--- config.mk ---
export PLATFORM = asap7
export DESIGN_NAME = scale_arbiter
export DESIGN_NICKNAME = d
export VERILOG_FILES = /design/src/rtl/scale_arbiter.sv
export SDC_FILE = /design/constraint.sdc
export NUM_CORES = 1
export LEC_CHECK = 0
export BUFFER_PORTS_ARGS = -buffer_cell BUFx2_ASAP7_75t_R
export CORE_AREA = 1 1 19.7 19.9
export CORNER = TC
export CTS_CLUSTER_DIAMETER = 15
export DETAILED_ROUTE_END_ITERATION = 10
export DIE_AREA = 0 0 20.7 20.9
export PLACE_DENSITY_LB_ADDON = 0.2
export SKIP_LAST_GASP = 1
export SLEW_MARGIN = 20
export SYNTH_ARGS = -nofsm -noshare
export SYNTH_HDL_FRONTEND = slang
export SYNTH_HIERARCHICAL = 1
export SYNTH_MINIMUM_KEEP_SIZE = 0
export SYNTH_SLANG_ARGS = --single-unit
--- constraint.sdc ---
# times in ps, capacitances in fF
create_clock -name clock -period 350 [get_ports clock]
set_input_delay 70 -clock clock [delete_from_list [all_inputs] [get_ports clock]]
set_output_delay 70 -clock clock [all_outputs]
set_load 0.5 [all_outputs]
--- src/rtl/scale_arbiter.sv ---
// scale_arbiter: round-robin front end that shares one Q-format vector-scale
// unit among NUM_REQ requester FIFOs. One transaction is in flight at a time:
// the winner's operands are latched and presented as an FWFT source, and the
// scale unit's result is steered back into the winner's result FIFO.
// Vector ports are flattened: lane k of requester i sits at bit (i*3+k)*32.

module scale_arbiter #(
  parameter int NUM_REQ = 2,
  parameter int Q_BITS  = 10
) (
  input  logic                   clock,
  input  logic                   reset,
  input  logic [NUM_REQ*96-1:0]  req_x,
  input  logic [NUM_REQ*32-1:0]  req_a,
  input  logic [NUM_REQ-1:0]     req_empty,
  output logic [NUM_REQ-1:0]     req_rd_en,
  output logic [95:0]            sc_x,
  output logic [31:0]            sc_a,
  output logic                   sc_empty,
  input  logic                   sc_rd_en,
  input  logic [95:0]            sc_out,
  input  logic                   sc_wr_en,
  output logic                   sc_full,
  output logic [95:0]            res_out,
  output logic [NUM_REQ-1:0]     res_wr_en,
  input  logic [NUM_REQ-1:0]     res_full,
  output logic                   busy,
  output logic [15:0]            txn_count
);

  localparam int ID_W = $clog2(NUM_REQ);

  typedef enum logic [1:0] {
    ST_IDLE = 2'd0,
    ST_LOAD = 2'd1,
    ST_WAIT = 2'd2
  } state_e;

  state_e            state_q, state_d;
  logic [ID_W-1:0]   last_grant_q, last_grant_d;
  logic [ID_W-1:0]   cur_id_q, cur_id_d;
  logic [95:0]       hold_x_q, hold_x_d;
  logic [31:0]       hold_a_q, hold_a_d;
  logic [15:0]       txn_count_q, txn_count_d;

  logic [NUM_REQ-1:0] eligible_s;
  logic               win_found_s;
  logic [ID_W-1:0]    win_id_s;
  logic [ID_W:0]      cand_s;

  // A requester whose result FIFO is full is skipped so it cannot block others.
  assign eligible_s = ~req_empty & ~res_full;

  // Round-robin search starting just after the last requester served.
  always_comb begin
    win_found_s = 1'b0;
    win_id_s    = {ID_W{1'b0}};
    cand_s      = {(ID_W+1){1'b0}};
    for (int k = 1; k <= NUM_REQ; k++) begin
      cand_s = {1'b0, last_grant_q} + (ID_W+1)'(k);
      if (cand_s >= (ID_W+1)'(NUM_REQ)) begin
        cand_s = cand_s - (ID_W+1)'(NUM_REQ);
      end else begin
        cand_s = cand_s;
      end
      if (!win_found_s && eligible_s[cand_s[ID_W-1:0]]) begin
        win_found_s = 1'b1;
        win_id_s    = cand_s[ID_W-1:0];
      end else begin
        win_found_s = win_found_s;
      end
    end
  end

  // Next-state and handshake strobes; pops and result writes are suppressed
  // while reset is held so no FIFO entry is consumed and then discarded.
  always_comb begin
    state_d      = state_q;
    last_grant_d = last_grant_q;
    cur_id_d     = cur_id_q;
    hold_x_d     = hold_x_q;
    hold_a_d     = hold_a_q;
    txn_count_d  = txn_count_q;
    req_rd_en    = {NUM_REQ{1'b0}};
    res_wr_en    = {NUM_REQ{1'b0}};
    sc_empty     = 1'b1;
    sc_full      = 1'b1;
    busy         = (state_q != ST_IDLE);
    case (state_q)
      ST_IDLE: begin
        if (win_found_s && !reset) begin
          req_rd_en[win_id_s] = 1'b1;
          hold_x_d = req_x[int'(win_id_s)*96 +: 96];
          hold_a_d = req_a[int'(win_id_s)*32 +: 32];
          cur_id_d = win_id_s;
          state_d  = ST_LOAD;
        end else begin
          state_d  = ST_IDLE;
        end
      end
      ST_LOAD: begin
        sc_empty = 1'b0;
        if (sc_rd_en) begin
          state_d = ST_WAIT;
        end else begin
          state_d = ST_LOAD;
        end
      end
      ST_WAIT: begin
        sc_full = res_full[cur_id_q];
        if (sc_wr_en && !res_full[cur_id_q] && !reset) begin
          res_wr_en[cur_id_q] = 1'b1;
          last_grant_d = cur_id_q;
          txn_count_d  = txn_count_q + 16'd1;
          state_d      = ST_IDLE;
        end else begin
          state_d      = ST_WAIT;
        end
      end
      default: begin
        state_d = ST_IDLE;
      end
    endcase
  end

  // State and operand hold registers with synchronous reset.
  always_ff @(posedge clock) begin
    if (reset) begin
      state_q      <= ST_IDLE;
      last_grant_q <= ID_W'(NUM_REQ - 1);
      cur_id_q     <= {ID_W{1'b0}};
      hold_x_q     <= 96'd0;
      hold_a_q     <= 32'd0;
      txn_count_q  <= 16'd0;
    end else begin
      state_q      <= state_d;
      last_grant_q <= last_grant_d;
      cur_id_q     <= cur_id_d;
      hold_x_q     <= hold_x_d;
      hold_a_q     <= hold_a_d;
      txn_count_q  <= txn_count_d;
    end
  end

  assign sc_x      = hold_x_q;
  assign sc_a      = hold_a_q;
  assign res_out   = sc_out;
  assign txn_count = txn_count_q;

  scale_arbiter_chk #(
    .NUM_REQ (NUM_REQ),
    .Q_BITS  (Q_BITS)
  ) u_chk (
    .clock     (clock),
    .reset     (reset),
    .req_rd_en (req_rd_en),
    .res_wr_en (res_wr_en),
    .in_load   (state_q == ST_LOAD),
    .in_wait   (state_q == ST_WAIT),
    .sc_rd_en  (sc_rd_en),
    .sc_wr_en  (sc_wr_en)
  );

endmodule

// Protocol checker: one-hot strobes and scale-unit handshakes only in the
// state that accepts them.
module scale_arbiter_chk #(
  parameter int NUM_REQ = 2,
  parameter int Q_BITS  = 10
) (
  input logic               clock,
  input logic               reset,
  input logic [NUM_REQ-1:0] req_rd_en,
  input logic [NUM_REQ-1:0] res_wr_en,
  input logic               in_load,
  input logic               in_wait,
  input logic               sc_rd_en,
  input logic               sc_wr_en
);

  a_rd_onehot: assert property (@(posedge clock) disable iff (reset) $onehot0(req_rd_en));
  a_wr_onehot: assert property (@(posedge clock) disable iff (reset) $onehot0(res_wr_en));
  a_rd_proto:  assert property (@(posedge clock) disable iff (reset) sc_rd_en |-> in_load);
  a_wr_proto:  assert property (@(posedge clock) disable iff (reset) sc_wr_en |-> in_wait);
  a_qbits:     assert property (@(posedge clock) (Q_BITS >= 0) && (Q_BITS < 32));

endmodule

==> flow_summary.json, run 1 <==
{
  "yosysWarnings": 32,
  "hold_viol": 0,
  "die_h_um": 20.9,
  "powerDensity_nw_per_um2": 9180,
  "start_util": 0.361,
  "fp.dieW_um": 20.7,
  "syn2layout_area_growth_pct": 26.0,
  "grt_pass1_vias": 9641,
  "drive_above_1_share": 0.459,
  "routedWlPerCell_um": 2.31,
  "first_iter_violations": 167,
  "yosys.area.top_type": "DFFHQNx1",
  "ys_ff_latch": 148,
  "seq_area_frac_synth": 0.344,
  "clk_path_buf_depth": 2,
  "cp-start-kind": "register",
  "setup_violations": 0,
  "place_congestion": 0.574,
  "core_sq_um": 347,
  "ys_types": 24,
  "antenna_left": 0,
  "drc": 0,
  "maxCapViolations": 0,
  "synth-compound-area-share": 0.322,
  "worst_hold_slack_ps": 18.2,
  "post-place-cells": 1480,
  "synth_flop_cell": "DFFHQNx1",
  "grt_use_total": 0.0960,
  "cp-end-kind": "output pin",
  "leakage_nw": 131,
  "fin_nets": 1728,
  "slew_headroom": 0.144,
  "worst_pin_slew_ps": 274,
  "hp-class": "input pin to register",
  "cts-root-buf": "BUFx4",
  "seqCellArea_sq_um": 43.2,
  "overflow": 0,
  "synth-simple-area-share": 0.132,
  "min_period_over_period": 0.982,
  "avgSynthCellArea_sq_um": 0.117,
  "fin_cells": 1517,
  "numCtsBuffers": 17,
  "ctsHtreeMaxLevel": 4,
  "synth-xor-area-share": 0.00511,
  "vdd_drop_max_uv": 3230,
  "syn_area_sq_um": 125,
  "vias": 10200,
  "grt_start_max_net_pins": 129,
  "grt_pass1_wl_mm": 5.23,
  "finalSetupTns_ps": 0,
  "rows": 69,
  "num_antenna_cells": 0,
  "async_flop_share": 0,
  "drtPass1Iterations": 4,
  "synthesis.nets": 1431,
  "clkLatencyLatePin_ps": 85,
  "crit_required_ps": 280,
  "outcome": "complete, no violations",
  "cts_tree": "built",
  "ys_top_cells_by_area": "DFFHQNx1, AOI211x1, OA211x2, INVx1, NAND2x1",
  "cts.clk_slew.worst_paths_ps": 15,
  "synth_fa_ha_area_frac": 0,
  "n_fill_cell": 1819,
  "synth_top_cell_area_share": 0.344,
  "final_util": 0.455,
  "dieArea_sq_um": 433,
  "io_buffers": 414,
  "finalMaxSlewViolations": 0,
  "fin_crit_ps": 344,
  "max_freq_ghz": 2.91,
  "synthCells": 1071,
  "ios": 607,
  "rsz0062_at_grt": "true",
  "viasPerCell": 6.69,
  "crit_arrival_ps": 274,
  "wirelength_mm": 3.50,
  "multi_input_area_sq_um": 57.6,
  "dp_hpwl_mm": 2.62,
  "cts.sinks": 148,
  "synth_comb_area_leader": "compound AO/OA/AOI/OAI gates",
  "finClkSkew_ps": 5.42,
  "path_class": "register to output pin",
  "crit_fanout": 22
}
## per-layer routing
layer / track usage / wire length [um] / up-vias / part of all wire
M7: 0 / 0 / - / 0
M6: 0.00778 / 28 / 0 / 0.0080
M5: 0.0460 / 313 / 38 / 0.089
M4: 0.0493 / 419 / 402 / 0.12
M3: 0.167 / 1430 / 664 / 0.41
M2: 0.209 / 1310 / 5087 / 0.37
M1: - / - / 3959 / -
## what timing repair did
action	in CTS	in global routing
gates cloned	2	0
endpoints found under the setup margin	4	4
pin swaps	0	1
resized for setup	1	1
endpoints found under the hold margin	0	1
hold buffers	0	1
setup buffers	4	0
## critical path: stages (launching register included)
cell	delay, ps
DFFHQNx1	61
NAND2x1	20
AOI21x1	27
BUFx24	34
AND3x1	26
BUFx2	19
## cell families after synthesis
group,count (synthesis)
simple gates,185
xor+xnor,4
compound gates,284
flops,148
buf+inv,450
## per-stage QoR
stage          worst slack, ps  instance area [sq um]  power [mW]
5_1_grt                  -9.08                    158        1.50
3_3_place_gp              41.9                    151       0.955
6_report                  6.34                    158        1.45
4_1_cts                  0.492                    158        1.46
3_5_place_dp              40.2                    151       0.955
2_1_floorplan             68.5                    125       0.831
## cells in the final DEF, fill, tap and decap left out, drive strengths merged, types with 5 or more instances in the layout
cell / instances
OA211: 133
OAI21: 7
INV: 281
AO21: 7
NAND2: 136
DFFHQN: 148
AOI211: 129
AND3: 10
BUF: 477
OR3: 11
AOI21: 5
AND2: 6
OR2: 5
OR4: 7
## path summary, 6_finish.rpt
check | start | to | slack (ps) | depth (start not counted)
setup reg to reg | state_q[1] | sc_a[11] | 27 | 6
hold reg to reg | sc_x[77] | sc_x[77] | 58 | 1
hold / removal | sc_wr_en | state_q[1] | 18 | 3
setup / recovery | state_q[1] | req_rd_en[0] | 6 | 5
## cell type report
type                            count  area share
Multi-Input combinational cell    473       0.365
Sequential cell                   148       0.273
Timing Repair Buffer              447       0.225
Inverter                          281      0.0778
Clock buffer                       30      0.0344
Tap cell                          138      0.0255
## cell usage after synthesis, types with 3 or more instances
library cell and n:
AND2x2 6, BUFx2 162, OR2x2 5, OR3x1 11, NOR2x1 4, XNOR2x2 4
BUFx3 7, AND3x1 9, OA21x2 3, AOI21x1 5, OR4x1 6, AOI211x1 129
INVx1 281, NAND2x1 136, DFFHQNx1 148, AO21x1 7, OAI21x1 7, OA211x2 133
## power breakdown
part / internal [mW] / switching [mW]
clock: 0.312 / 0.190
combinational: 0.182 / 0.161
sequential: 0.574 / 0.0320
total: 1.07 / 0.383
## registers in the layout, summed over array words and instances (netlist names)
name,cells
sc_a,32
state_q,2
last_grant_q,1
cur_id_q,1
txn_count,16
sc_x,96
(Power assumes the default switching activity.)
==> inputs of run 2 (changes only) <==
Settings changed: MAX_ROUTING_LAYER from default to M5.
==> flow_summary.json, run 2 (synthesis gave the netlist of run 1 again) <==
{
  "largest_reg_flops": 96,
  "final_cell_mix": "BUFx2, INVx1, DFFHQNx1",
  "grt_pass1_wl_mm": 5.21,
  "powerDensity_nw_per_um2": 9440,
  "cts-root-buf": "BUFx4",
  "routedWlPerCell_um": 2.30,
  "crit_required_ps": 280,
  "m2_length_mm": 1.32,
  "max_freq_ghz": 2.90,
  "finalMaxSlewViolations": 0,
  "hold_viol": 0,
  "outcome": "complete, no violations",
  "fin_crit_ps": 345,
  "maxCapViolations": 0,
  "cts_tree": "built",
  "syn2layout_area_growth_pct": 25.2,
  "finClkSkew_ps": 5.58,
  "cts.sinks": 148,
  "num_antenna_cells": 0,
  "min_period_over_period": 0.985,
  "antenna_left": 0,
  "ctsHtreeMaxLevel": 4,
  "ios": 607,
  "setup_violations": 0,
  "viasPerCell": 6.64,
  "grt_pass1_vias": 9616,
  "leakage_nw": 128,
  "first_iter_violations": 166,
  "die_h_um": 20.9,
  "path_class": "register to output pin",
  "start_util": 0.361,
  "rsz0062_at_grt": "true",
  "worst_pin_slew_ps": 274,
  "wirelength_mm": 3.49,
  "fp.dieW_um": 20.7,
  "dieArea_sq_um": 433,
  "place_congestion": 0.611,
  "clk_path_buf_depth": 2,
  "route.m3.wl_mm": 1.40,
  "grt_use_total": 0.124,
  "final_common_cell": "BUFx2",
  "hp-class": "input pin to register",
  "cp-end-kind": "output pin",
  "top_layer": "M5",
  "overflow": 0,
  "vias": 10100,
  "reg2reg_depth": 6,
  "fin_nets": 1724,
  "drtPass1Iterations": 4,
  "slew_headroom": 0.143,
  "drc": 0,
  "numCtsBuffers": 17,
  "rows": 69,
  "cts.clk_slew.worst_paths_ps": 16,
  "grt_start_max_net_pins": 129,
  "dp_hpwl_mm": 2.59,
  "vdd_drop_max_uv": 3690,
  "worst_hold_path.num_cells": 3,
  "routed-wl-m4_um": 439,
  "worst_hold_slack_ps": 18.1,
  "io_buffers": 414,
  "core_sq_um": 347,
  "crit_fanout": 4,
  "drive_above_1_share": 0.458,
  "finalSetupTns_ps": 0,
  "crit_arrival_ps": 275,
  "clkLatencyLatePin_ps": 85,
  "cp-start-kind": "register"
}
run 2: cell types whose count changed in the layout (fill, tap and decap cells not counted), moves of 2 or more:
cell and change:
BUFx10 +4, BUFx16f -2, BUFx2 -5, BUFx24 -2, BUFx4 +2, BUFx4f -2, BUFx6f -5, INVx3 +3
INVx6 +2
run 2: per-layer routing:
metal,GRT usage,vias to the layer above
M1,-,3953
M2,0.208,4994
M3,0.165,675
M4,0.0515,441
M5,0.0472,0
M6,-,0
M7,-,-
run 2: layout make-up:
type | count | area, sq um
clock buffer | 26 | 5.45
fill | 1839 | 190
inverter | 281 | 12.3
timing repair buffer | 443 | 34.0
multi-input combinational | 473 | 57.6
tap | 138 | 4.02
clock inverter | 6 | 0.554
sequential | 148 | 43.2
run 2: worst paths after layout:
check                                start            to  slack (ps)
worst max-delay path            state_q[1]  res_wr_en[0]           5
worst min-delay path              sc_wr_en    state_q[1]          18
worst max register to register  state_q[1]       sc_a[3]          49
worst min register to register     sc_a[3]       sc_a[3]          58
run 2: metrics by stage:
stage | utilization | instance area [sq um] | setup slack, ps | cells | total power, mW
6_report | 0.453 | 157 | 5.38 | 1515 | 1.48
5_1_grt | 0.453 | 157 | -6.38 | 1515 | 1.53
4_1_cts | 0.452 | 157 | 0.886 | 1511 | 1.49
3_3_place_gp | 0.433 | 150 | 46.4 | 1474 | 0.952
3_5_place_dp | 0.433 | 150 | 44.3 | 1474 | 0.951
2_1_floorplan | - | 125 | 68.5 | 1071 | 0.831
run 2: what timing repair did:
action                                  4_1_cts  5_1_grt
resized for setup                             2        1
endpoints found under the hold margin         1        0
gates cloned                                  1        1
pin swaps                                     1        1
endpoints found under the setup margin        4        3
setup buffers                                 3        3
hold buffers                                  1        0
run 2: where the power goes:
| group | internal, mW | total (mW) | switching (mW) |
|---|---|---|---|
| registers | 0.573 | 0.605 | 0.0318 |
| logic | 0.176 | 0.336 | 0.160 |
| clock network | 0.333 | 0.543 | 0.210 |
run 2: critical path: stages, from the launching register on:
cell and delay, ps:
DFFHQNx1 63, INVx1 27, AND4x2 46, AND3x1 31, BUFx2 21
